## src/rtl/octave_pkg.sv

```systemverilog
// Shared types and the octave mixing function for the octave synthesizer.
package octave_pkg;

    localparam int unsigned NUM_OCTAVES = 7;
    localparam int unsigned SAMPLE_W    = 16;
    localparam int unsigned PHASE_W     = 7;

    typedef logic [NUM_OCTAVES-1:0]     oct_mask_t;
    typedef logic signed [SAMPLE_W-1:0] sample_t;

    // Octave k's square wave is phase bit (6-k): octave 6 is the fastest.
    function automatic sample_t mix_sample(oct_mask_t m, logic [PHASE_W-1:0] ph, sample_t amp);
        sample_t acc;
        acc = '0;
        for (int k = 0; k < NUM_OCTAVES; k++) begin
            if (m[k]) begin
                acc = ph[PHASE_W-1-k] ? acc + amp : acc - amp;
            end
        end
        return acc;
    endfunction

endpackage

```

## src/rtl/octave_synth_if.sv

```systemverilog
// Mask-write and sample-stream signals between the CPU/audio path and the synthesizer.
interface octave_synth_if;
    import octave_pkg::*;

    oct_mask_t octaves;
    logic      octaves_en;
    logic      sample_ready;
    logic      overrun_clr;
    logic      sample_valid;
    sample_t   sample_data;
    oct_mask_t active_mask;
    logic      overrun;

    modport master (
        output octaves, octaves_en, sample_ready, overrun_clr,
        input  sample_valid, sample_data, active_mask, overrun
    );

    modport slave (
        input  octaves, octaves_en, sample_ready, overrun_clr,
        output sample_valid, sample_data, active_mask, overrun
    );

endinterface

```

## src/rtl/octave_synth_tick_div.sv

```systemverilog
// Modulo-DIV free-running counter producing a one-cycle pulse on its terminal count.
module tick_div #(
    parameter int unsigned DIV = 2
) (
    input  logic clk,
    input  logic rst,
    output logic tick
);

    localparam int unsigned     CntW = (DIV > 1) ? $clog2(DIV) : 1;
    localparam logic [CntW-1:0] Last = CntW'(DIV - 1);

    logic [CntW-1:0] cnt_q, cnt_d;

    assign tick = (cnt_q == Last);

    always_comb begin
        cnt_d = tick ? '0 : cnt_q + 1'b1;
    end

    always_ff @(posedge clk) begin
        if (rst) begin
            cnt_q <= '0;
        end else begin
            cnt_q <= cnt_d;
        end
    end

endmodule

```

## src/rtl/octave_synth.sv

```systemverilog
// Seven-octave square-wave synthesizer: latches the CPU octave mask, mixes the enabled
// octaves into a PCM sample each sample tick and offers it over valid/ready.
module octave_synth
    import octave_pkg::*;
#(
    parameter int unsigned HALF_PERIOD = 28409,
    parameter int unsigned SAMPLE_DIV  = 1134,
    parameter int unsigned AMP         = 4096
) (
    input  logic           clk,
    input  logic           rst,
    octave_synth_if.slave  bus
);

    localparam sample_t AmpS = sample_t'(AMP);

    logic base_tick, sample_tick;

    tick_div #(.DIV(HALF_PERIOD)) u_base_div (
        .clk  (clk),
        .rst  (rst),
        .tick (base_tick)
    );

    tick_div #(.DIV(SAMPLE_DIV)) u_sample_div (
        .clk  (clk),
        .rst  (rst),
        .tick (sample_tick)
    );

    logic [PHASE_W-1:0] ph_q, ph_d;
    oct_mask_t          shadow_q, shadow_d;
    oct_mask_t          active_q, active_d;
    oct_mask_t          mask_in;
    sample_t            data_q, data_d;
    logic               valid_q, valid_d;
    logic               overrun_q, overrun_d;
    logic               drop;

    always_comb begin
        ph_d      = base_tick ? ph_q + 1'b1 : ph_q;
        // A write landing in the tick cycle is applied to that very sample.
        mask_in   = bus.octaves_en ? bus.octaves : shadow_q;
        shadow_d  = mask_in;
        active_d  = active_q;
        data_d    = data_q;
        valid_d   = valid_q;
        overrun_d = overrun_q;
        drop      = sample_tick && valid_q && !bus.sample_ready;

        if (sample_tick) begin
            active_d = mask_in;
            if (!drop) begin
                data_d  = mix_sample(mask_in, ph_q, AmpS);
                valid_d = 1'b1;
            end
        end else if (valid_q && bus.sample_ready) begin
            valid_d = 1'b0;
        end

        if (bus.overrun_clr) begin
            overrun_d = 1'b0;
        end
        if (drop) begin
            overrun_d = 1'b1;
        end
    end

    always_ff @(posedge clk) begin
        if (rst) begin
            ph_q      <= '0;
            shadow_q  <= '0;
            active_q  <= '0;
            data_q    <= '0;
            valid_q   <= 1'b0;
            overrun_q <= 1'b0;
        end else begin
            ph_q      <= ph_d;
            shadow_q  <= shadow_d;
            active_q  <= active_d;
            data_q    <= data_d;
            valid_q   <= valid_d;
            overrun_q <= overrun_d;
        end
    end

    assign bus.sample_valid = valid_q;
    assign bus.sample_data  = data_q;
    assign bus.active_mask  = active_q;
    assign bus.overrun      = overrun_q;

endmodule

```

## src/flat_wrapper.sv

```systemverilog
// flat-port wrapper written by rule: the top's interface ports become plain ports
module octave_synth_flat import octave_pkg::*;
#(
    parameter int unsigned HALF_PERIOD = 28409,
    parameter int unsigned SAMPLE_DIV  = 1134,
    parameter int unsigned AMP         = 4096
)
  (clk, rst, bus_octaves, bus_octaves_en, bus_sample_ready, bus_overrun_clr, bus_sample_valid, bus_sample_data, bus_active_mask, bus_overrun);
  octave_synth_if bus_i ();
  input  logic clk;
  input  logic rst;
  input wire logic [$bits(bus_i.octaves)-1:0] bus_octaves;
  input wire logic [$bits(bus_i.octaves_en)-1:0] bus_octaves_en;
  input wire logic [$bits(bus_i.sample_ready)-1:0] bus_sample_ready;
  input wire logic [$bits(bus_i.overrun_clr)-1:0] bus_overrun_clr;
  output wire logic [$bits(bus_i.sample_valid)-1:0] bus_sample_valid;
  output wire logic [$bits(bus_i.sample_data)-1:0] bus_sample_data;
  output wire logic [$bits(bus_i.active_mask)-1:0] bus_active_mask;
  output wire logic [$bits(bus_i.overrun)-1:0] bus_overrun;
  assign bus_i.octaves = bus_octaves;
  assign bus_i.octaves_en = bus_octaves_en;
  assign bus_i.sample_ready = bus_sample_ready;
  assign bus_i.overrun_clr = bus_overrun_clr;
  assign bus_sample_valid = bus_i.sample_valid;
  assign bus_sample_data = bus_i.sample_data;
  assign bus_active_mask = bus_i.active_mask;
  assign bus_overrun = bus_i.overrun;
  octave_synth #(.HALF_PERIOD(HALF_PERIOD), .SAMPLE_DIV(SAMPLE_DIV), .AMP(AMP)) u_core (.clk(clk), .rst(rst), .bus(bus_i));
endmodule
```

## config.mk

```make
export PLATFORM = ihp-sg13g2
export DESIGN_NAME = octave_synth_flat
export DESIGN_NICKNAME = d
export VERILOG_FILES = /design/src/rtl/octave_pkg.sv /design/src/rtl/octave_synth_if.sv /design/src/rtl/octave_synth_tick_div.sv /design/src/rtl/octave_synth.sv /design/src/flat_wrapper.sv
export SDC_FILE = /design/constraint.sdc
export NUM_CORES = 1
export LEC_CHECK = 0
export BUFFER_PORTS_ARGS = -buffer_cell sg13g2_buf_2
export CAP_MARGIN = 20
export CELL_PAD_IN_SITES_DETAIL_PLACEMENT = 0
export CELL_PAD_IN_SITES_GLOBAL_PLACEMENT = 1
export CORE_ASPECT_RATIO = 0.5
export CORE_UTILIZATION = 45
export CTS_CLUSTER_SIZE = 8
export DETAILED_ROUTE_END_ITERATION = 8
export GPL_TIMING_DRIVEN = 0
export PLACE_DENSITY_LB_ADDON = 0.1
export SLEW_MARGIN = 20
export SYNTH_ARGS = -nofsm -noshare
export SYNTH_HDL_FRONTEND = slang
export SYNTH_SLANG_ARGS = --single-unit
```

## constraint.sdc

```tcl
create_clock -name clk -period 5.4 [get_ports clk]
set_clock_uncertainty 0.05 [all_clocks]
set_input_delay 1.08 -clock clk [delete_from_list [all_inputs] [get_ports clk]]
set_output_delay 1.08 -clock clk [all_outputs]
set_load 0.005 [all_outputs]
```

==> metrics, run 1 <==
Detailed Route WL=between 10000 and 15000 µm; P per Cell Area=about 120 mW/mm²; TritonCTS clock tree=done; final hold slack=approximately 0.25 ns; fin area=slightly above 0.007 mm²; H-tree Lvls=3; Initial Utilization=47.47%; Synth Flop Type=dfrbpq_1; Max Freq=0.2939 GHz; All-Layer GR Usage=6.045%; Slew HR=83.30%; I/O Buffers=21; Post-CTS Setup Bufs=0; Mean Syn Cell Area=14.94 µm²; HP Class=reg -> reg; share of the yosys chip area belonging to registers=41.49%; Post-CTS Hold Buffers=0; ratio of cells with drive above 1 in the final layout=roughly 8.3%; min cycle time layout=3.402 ns; Post-Syn Instances=419; Setup WS pre-CTS=1.833 ns; Metal4 Wirelength=84 µm; tap cells=0; # setup viols final=0; row cnt=21; Residual DRC=0; worst path required time=5.41 ns; Mapped Area=0.006258 mm²; #FFs+latches synth=53; CTS Buffer Depth=2; I/O pins=37; internal reg-to-reg setup slack=around 3.0 ns; max_cap viols=0; Core ar.=0.01318 mm²; post-CTS resize count=0; Netlist cell types=34; Leakage=just under 400 nW; die span in y=between 100 and 150 µm; CP Capture Type=flop; top cells by area, synth=dfrbpq_1, xnor2_1, nor2_1; commonest non-fill, non-tap cell in the layout=nor2_1; setup_tns=0 ns; Detail Route Antenna Nets=0; Placed Instance Area=0.007007 mm²; HPWL after DPL=8068 µm; Critical Path AT=3.41 ns; first drt pass iteration count=4; Fin. Hold Viols=0; Placer Congestion=between 0.4 and 0.5; initial antenna violation count=0; Max VDD drop=728.7 µV; clk sinks=53; cts bufs inserted=9; vias in the first global route=2883; total global routing overflow=0; max-fanout violation count=0; Die ar.=0.02389 mm²; Final WS setup=1.998 ns; Synth warnings=1; Root Driver=buf_8; DRT Metal2 WL=5598 µm; Synth area leader=dfrbpq_1; Worst-Skew Late Latency=0.18 ns; 1st-iter DRT viols=between 100 and 150; Die X=201.8 µm; vias post-DR=2809; Worst-Margin Slew=between 0.4 and 0.5 ns; Wirelength per Cell=between 15 and 20 µm; via density per instance=5.310; ANT cells=0; Area growth syn-to-layout=15.63%; outcome=finished clean; first-pass GRT wire length=17020 µm; wire length on Metal3=4657 µm; Clock transition at path regs=about 0.03 ns; crit-path max FO=8; RSZ-0062 raised after global routing=false; largest net degree at the start of global routing=9; Yosys top cell area share=41.49%; highest-count cells in the layout ignoring fill and taps=nor2_1, dfrbpq_1, tiehi; Final nets=540; Setup crit start kind=primary input; crit share post-route=63.00%; Final Max Slew Viols=0; type of the worst setup path=in -> reg
[power breakdown]
group | internal (mW) | switching, mW | total (mW)
registers | 0.538 | 0.00250 | 0.541
logic | 0.0505 | 0.0620 | 0.113
clock network | 0.124 | 0.0974 | 0.222
total | 0.713 | 0.162 | 0.876
[metal layers]
layer	global-route usage, %	share of wire [%]
Metal5	0	0
Metal3	9.986	45
Metal4	0	0.81
Metal2	14.80	54
[logic make-up (layout without fill, tap and decap cells)]
kind of cell / after synthesis / count (layout) / share of synthesized area (%)
AND/OR/NAND/NOR: 180 / 180 / 25.37
other: 2 / 65 / 0.2320
XOR/XNOR: 45 / 45 / 10.44
multiplexers: 11 / 11 / 3.190
AO/OA/AOI/OAI: 60 / 60 / 10.31
buffers and inverters: 68 / 115 / 8.960
flip-flops: 53 / 53 / 41.49
[cells in the mapped netlist (all sizes together) (4+ instances only)]
cell type	n
nor3	9
a221oi	6
a22oi	14
mux2	11
and3	4
o21ai	13
or2	6
buf	40
nand4	5
nor4	6
inv	28
nor2	56
nand2	25
nor2b	13
nand3	16
dfrbpq	53
xor2	13
a21o	9
nand3b	5
and2	10
a21oi	18
or3	5
nand2b	15
xnor2	32
[registers in the layout, summed over array words and instances, names as in the netlist]
name,flops
u_core.bus.active_mask,7
u_core.bus.overrun,1
u_core.bus.sample_data,4
u_core.bus.sample_valid,1
u_core.ph_q,7
u_core.shadow_q,7
u_core.u_base_div.cnt_q,15
u_core.u_sample_div.cnt_q,11
[worst paths after layout]
kind,start,endpoint,cells past startpoint
setup / recovery,bus_octaves_en,u_core.bus.sample_data[15]$_SDFFE_PP0P_,16
hold / removal,u_core.bus.active_mask[6]$_SDFFE_PP0P_,u_core.bus.active_mask[6]$_SDFFE_PP0P_,2
setup reg to reg,u_core.shadow_q[2]$_SDFF_PP0_,u_core.bus.sample_data[15]$_SDFFE_PP0P_,14
hold reg to reg,u_core.bus.active_mask[6]$_SDFFE_PP0P_,u_core.bus.active_mask[6]$_SDFFE_PP0P_,2
[worst max-delay path: stages]
cell and delay, ns:
buf_16 0.05, buf_1 0.16, mux2_1 0.21, buf_4 0.11, buf_16 0.08, buf_1 0.15
a221oi_1 0.27, a21oi_2 0.16, or4_1 0.24, a21o_1 0.13, and4_1 0.13, or4_1 0.21
a21oi_1 0.10, xnor2_1 0.11, or4_1 0.19, nand3_1 0.04
[metrics by stage]
| stage | util [%] | power, mW | cells |
|---|---|---|---|
| finish | 54.89 | 0.8756 | 529 |
| global route | 54.89 | 0.9103 | 529 |
| CTS | 54.89 | 0.8816 | 529 |
| detailed placement | 53.15 | 0.6566 | 517 |
| global placement | 52.38 | 0.6547 | 503 |
| floorplan | - | 0.6357 | 482 |
[cell type report]
class	instances	area (µm²)
multi-input combinational	296	3086
inverter	28	152.4
sequential	53	2596
timing repair buffer	35	292.1
clock inverter	3	16.33
buffer	40	408.2
tie	65	471.7
fill	781	5948
clock buffer	9	212.3
Power figures use the tool's default switching activity.
==> inputs of run 2 (changes only) <==
--- a/config.mk
+++ b/config.mk
@@ -10,7 +10,7 @@
 export CELL_PAD_IN_SITES_DETAIL_PLACEMENT = 0
 export CELL_PAD_IN_SITES_GLOBAL_PLACEMENT = 1
 export CORE_ASPECT_RATIO = 0.5
-export CORE_UTILIZATION = 45
+export CORE_UTILIZATION = 43
 export CTS_CLUSTER_SIZE = 8
 export DETAILED_ROUTE_END_ITERATION = 8
 export GPL_TIMING_DRIVEN = 0
==> constraint.sdc (replaced) <==
create_clock -name clk -period 3.11 [get_ports clk]
set_clock_uncertainty 0.05 [all_clocks]
set_input_delay 0.622 -clock clk [delete_from_list [all_inputs] [get_ports clk]]
set_output_delay 0.622 -clock clk [all_outputs]
set_load 0.005 [all_outputs]
==> run 2 against run 1 <==
  * First-iteration DRC count down 28%
  * Routed wire length up 2.3%
  * Sequential share of layout area unchanged
  * Power rose by 74%
  * Design area is the same
  * Sequential power is 74% higher
  * Critical path depth stayed put
  * Cell count unchanged
  * Clock power rose by 74%
  * Largest power group unchanged
==> metrics, run 2 (synthesis gave the netlist of run 1 again) <==
Residual DRC=0; fin area=approximately 0.0072 mm²; Worst-Skew Late Latency=0.18 ns; CP Capture Type=flop; initial antenna violation count=0; 1st-iter DRT viols=96; CTS Buffer Depth=2; Slew HR=84.99%; ANT cells=0; cts bufs inserted=9; min cycle time layout=2.891 ns; Final nets=540; tap cells=0; Leakage=447.0 nW; first-pass GRT wire length=between 15000 and 20000 µm; fillers=893; vias in the first global route=roughly 3000; number of flip-flops in the largest register=15; Final Power=1.522 mW; Wirelength per Cell=20.00 µm; HPWL after DPL=8346 µm; Post-CTS Setup Bufs=0; Inst Count DP=517; Die ar.=around 0.025 mm²; Clock transition at path regs=0.03 ns; Detailed Route WL=10580 µm; Core ar.=between 0.01 and 0.015 mm²; Die X=205.6 µm; Worst-Margin Slew=roughly 0.38 ns; Initial Utilization=between 40% and 50%; H-tree Lvls=3; post-CTS resize count=0; setup_tns=0 ns; die span in y=120.3 µm; TritonCTS clock tree=done; via density per instance=5.278; highest-count cells in the layout ignoring fill and taps=nor2_1, dfrbpq_1, tiehi; Post-CTS Hold Buffers=0; type of the worst setup path=in -> reg; Post-Layout Cell Count=529; Critical Path AT=2.90 ns; ratio of cells with drive above 1 in the final layout=8.318%; total global routing overflow=0; Max Freq=0.3460 GHz; Largest regs=u_core.u_base_div.cnt_q x15, u_core.u_sample_div.cnt_q x11; first drt pass iteration count=4; outcome=finished clean; # setup viols final=0; Setup crit start kind=primary input; final hold slack=0.2474 ns; most flop-heavy register=u_core.u_base_div.cnt_q; Fin. Hold Viols=0; HP Class=reg -> reg; Root Driver=buf_8; I/O Buffers=21; Placed Instance Area=about 0.007 mm²; Max VDD drop=approximately 2400 µV; clk sinks=53; row cnt=22; All-Layer GR Usage=roughly 6.1%; Detail Route Antenna Nets=0; max_cap viols=0; largest net degree at the start of global routing=9; Area growth syn-to-layout=15.63%; worst path required time=3.12 ns; crit share post-route=92.94%; Placer Congestion=0.4833; commonest non-fill, non-tap cell in the layout=nor2_1; Final Core Density=51.21%; P per Cell Area=210.3 mW/mm²; Final WS setup=0.2195 ns; I/O pins=37; max-fanout violation count=0; RSZ-0062 raised after global routing=false; Final Max Slew Viols=0; crit-path max FO=8; Setup WS pre-CTS=approximately 0.025 ns; vias post-DR=approximately 2800
run 2: worst max-delay path: stages:
cell      delay, ns
buf_16         0.05
buf_1          0.15
mux2_1         0.20
buf_4          0.10
buf_16         0.08
buf_1          0.15
a221oi_1       0.25
a21oi_2        0.15
or4_1          0.24
a21o_1         0.13
and4_1         0.13
or4_1          0.21
a21oi_1        0.10
xnor2_1        0.11
or4_1          0.20
nand3_1        0.04
run 2: final timing paths:
kind,startpoint,to,slack (ns),cells after the start
worst max-delay path,bus_octaves_en,u_core.bus.sample_data[15]$_SDFFE_PP0P_,0.22,16
worst min-delay path,u_core.bus.active_mask[6]$_SDFFE_PP0P_,u_core.bus.active_mask[6]$_SDFFE_PP0P_,0.25,2
worst max register to register,u_core.shadow_q[2]$_SDFF_PP0_,u_core.bus.sample_data[15]$_SDFFE_PP0P_,0.75,14
worst min register to register,u_core.bus.active_mask[6]$_SDFFE_PP0P_,u_core.bus.active_mask[6]$_SDFFE_PP0P_,0.25,2
run 2: power by group:
part | switching, mW | total (mW) | internal, mW
logic | 0.107 | 0.195 | 0.0876
registers | 0.00466 | 0.940 | 0.935
clock network | 0.171 | 0.387 | 0.216
total | 0.283 | 1.52 | 1.24
run 2: metal layers:
layer / wire length, µm / vias to the layer above / track usage (%)
Metal1: - / 1568 / -
Metal2: 5738 / 1209 / 15.14
Metal3: 4733 / 15 / 9.916
Metal4: 108 / 0 / 0
Metal5: 0 / - / 0
run 2: final cells by class:
cell class	count	area (µm²)	area share, %
clock inverter	3	16.33	0.2257
tie	65	471.7	6.520
clock buffer	9	212.3	2.934
sequential	53	2596	35.88
multi-input combinational	296	3086	42.65
timing repair buffer	35	292.1	4.037
inverter	28	152.4	2.106
buffer	40	408.2	5.642
==> inputs of run 3 (changes only) <==
--- a/config.mk
+++ b/config.mk
@@ -15,6 +15,7 @@
 export DETAILED_ROUTE_END_ITERATION = 8
 export GPL_TIMING_DRIVEN = 0
 export PLACE_DENSITY_LB_ADDON = 0.1
+export REMOVE_ABC_BUFFERS = 1
 export SLEW_MARGIN = 20
 export SYNTH_ARGS = -nofsm -noshare
 export SYNTH_HDL_FRONTEND = slang
==> run 3 against run 2 <==
  * Utilization shrank 1.7 points
  * Design area down 3.3%
  * Cell count decreased by 4.0%
  * Setup slack got worse by 0.090 ns
  * First-iteration DRC count shrank 8.3%
  * Fmax is 3.0% lower
  * Routed wire length decreased by 5.5%
  * Non-clock buffer count down 21
  * Die area unchanged
  * Power shrank 1.0%
  * Combinational power down 7%
  * Largest power group unchanged
==> metrics, run 3 (synthesis gave the netlist of run 1 again) <==
outcome=finished clean; Sw Pwr=275.0 µW; CP Buf/Inv Count=5; Slew HR=86.15%; fin area=0.006996 mm²; Top cell by count, worst path=or4_1; Residual DRC=0; TritonCTS clock tree=done; Max stage delay on crit path=approximately 0.25 ns; internal reg-to-reg setup slack=0.77 ns; I/O pins=37; FF+latch area=0.002596 mm²; die span in y=120.3 µm; Setup crit start kind=primary input; Hold Crit Endpoint=u_core.bus.active_mask[3]$_SDFFE_PP0P_; initial antenna violation count=0; type of the worst setup path=in -> reg; clk sinks=53; Detailed Route WL=roughly 10000 µm; multi-input combinational cell area=0.003088 mm²; worst path required time=roughly 3.1 ns; Largest regs=u_core.u_base_div.cnt_q x15, u_core.u_sample_div.cnt_q x11; Comb pwr share=12.1%; Leakage=464.5 nW; All-Layer GR Usage=between 5 and 6%; CP startpoint=bus_octaves_en; first drt pass iteration count=4; Worst-Margin Slew=roughly 0.35 ns; HPWL after DPL=7897 µm; Final Core Density=49.51%; first-pass GRT wire length=16420 µm; Root Driver=buf_8; Max Freq=between 0.3 and 0.4 GHz; Final WS setup=0.1295 ns; Setup WS pre-CTS=-0.2297 ns; H-tree Lvls=3; vias in the first global route=about 2800; HP Class=reg -> reg; ANT cells=0; setup_tns=0 ns; Worst-Skew Late Latency=about 0.18 ns; Wirelength per Cell=around 20 µm; total global routing overflow=0; max-fanout violation count=0; cts bufs inserted=9; highest-count cells in the layout ignoring fill and taps=nor2_1, dfrbpq_1, tiehi; Clock transition at path regs=0.03 ns; min cycle time layout=~3.0 ns; Clk pwr share=25.4%; worst-path cell chain=buf_2, buf_1, buf_8, buf_1, buf_2, mux2_2, nand2_1, a221oi_1, a21oi_2, or4_1, a21o_1, and4_1, or4_1, a21oi_1, xnor2_1, or4_1, nand3_1; Core ar.=0.01413 mm²; fillers=874; hold path start=u_core.bus.active_mask[3]$_SDFFE_PP0P_; Critical Path AT=2.99 ns; Slowest-stage cell, CP=a221oi_1; # setup viols final=0; vias post-DR=2769; R2R cell count=14; crit-path max FO=8; Max VDD drop=3065 µV; largest net degree at the start of global routing=9; ratio of cells with drive above 1 in the final layout=under 10%; number of flip-flops in the largest register=15; Fin. Hold Viols=0; tap cells=0; sequential share of power=a little over three fifths; I/O Buffers=24; Die ar.=0.02474 mm²; Area growth syn-to-layout=11.80%; Final Max Slew Viols=0; Initial Utilization=roughly 44%; CP Capture Type=flop; 1st-iter DRT viols=88; CTS Buffer Depth=2; Placer Congestion=~0.45; hold path cells=2; FF-to-FF Start=u_core.shadow_q[2]$_SDFF_PP0_; final hold slack=0.2488 ns; P per Cell Area=approximately 220 mW/mm²; max_cap viols=0; sw frac=18.26%; most flop-heavy register=u_core.u_base_div.cnt_q; reg-to-reg critical path endpoint=u_core.bus.sample_data[15]$_SDFFE_PP0P_; Die X=205.6 µm; internal power=between 1 and 1.5 mW; Placed Instance Area=0.006684 mm²; Final nets=519; via density per instance=5.451; row cnt=22; crit share post-route=95.84%; commonest non-fill, non-tap cell in the layout=nor2_1; Detail Route Antenna Nets=0; critical path's top delay family=simple AND/OR/NAND/NOR gates
run 3: cell count changes in the layout (fill, tap and decap cells not counted), sizes merged:
cell  previous run  this run
buf             84        63
run 3: power groups by stage:
stage               clock, mW  combinational (mW)  sequential, mW
floorplan                   0               0.133           0.949
detailed placement          0               0.172           0.951
finish                  0.382               0.182           0.942
global placement            0               0.165           0.950
global route            0.424               0.204           0.942
CTS                     0.400               0.174           0.941
run 3: per-stage QoR:
stage          power (mW)  instances
2_1_floorplan       1.081        442
5_1_grt             1.570        508
3_5_place_dp        1.123        488
4_1_cts             1.515        500
3_3_place_gp        1.116        466
6_report            1.506        508
run 3: layout make-up:
| type | count | area share (%) |
|---|---|---|
| Inverter | 28 | 2.178 |
| Clock buffer | 9 | 3.034 |
| Clock inverter | 3 | 0.2334 |
| Multi-Input combinational cell | 296 | 44.14 |
| Sequential cell | 53 | 37.11 |
| Timing Repair Buffer | 54 | 6.561 |
| Tie cell | 65 | 6.743 |
run 3: what timing repair did:
item,in CTS,in global routing
hold buffers,0,0
pin swaps,0,3
gates resized for setup,1,6
setup endpoints to repair,1,2
setup buffers,0,8
hold endpoints to repair,0,0
run 3: worst min-delay path, cell delays in order (launching register included):
cell      delay (ns)
dfrbpq_1        0.17
inv_1           0.03
a22oi_1         0.05
run 3: worst max path at each step:
stage	endpoint	slack, ns	cells after the start
after floorplan	u_core.bus.sample_data[15]$_SDFFE_PP0P_	0.63	12
after global placement	u_core.bus.sample_data[15]$_SDFFE_PP0P_	0.14	13
after detailed placement	u_core.bus.sample_data[15]$_SDFFE_PP0P_	-0.23	17
after CTS	u_core.bus.sample_data[15]$_SDFFE_PP0P_	0.007	17
after global routing	u_core.bus.sample_data[15]$_SDFFE_PP0P_	-0.01	17
final	u_core.bus.sample_data[15]$_SDFFE_PP0P_	0.13	17
run 3: routing by layer:
layer / share of wire [%] / wire length [µm] / GRT usage, % / vias up
Metal5: 0 / 0 / 0 / -
Metal3: 43 / 4256 / 8.842 / 40
Metal4: 2.1 / 209 / 0 / 0
Metal1: - / - / - / 1530
Metal2: 55 / 5533 / 14.54 / 1199
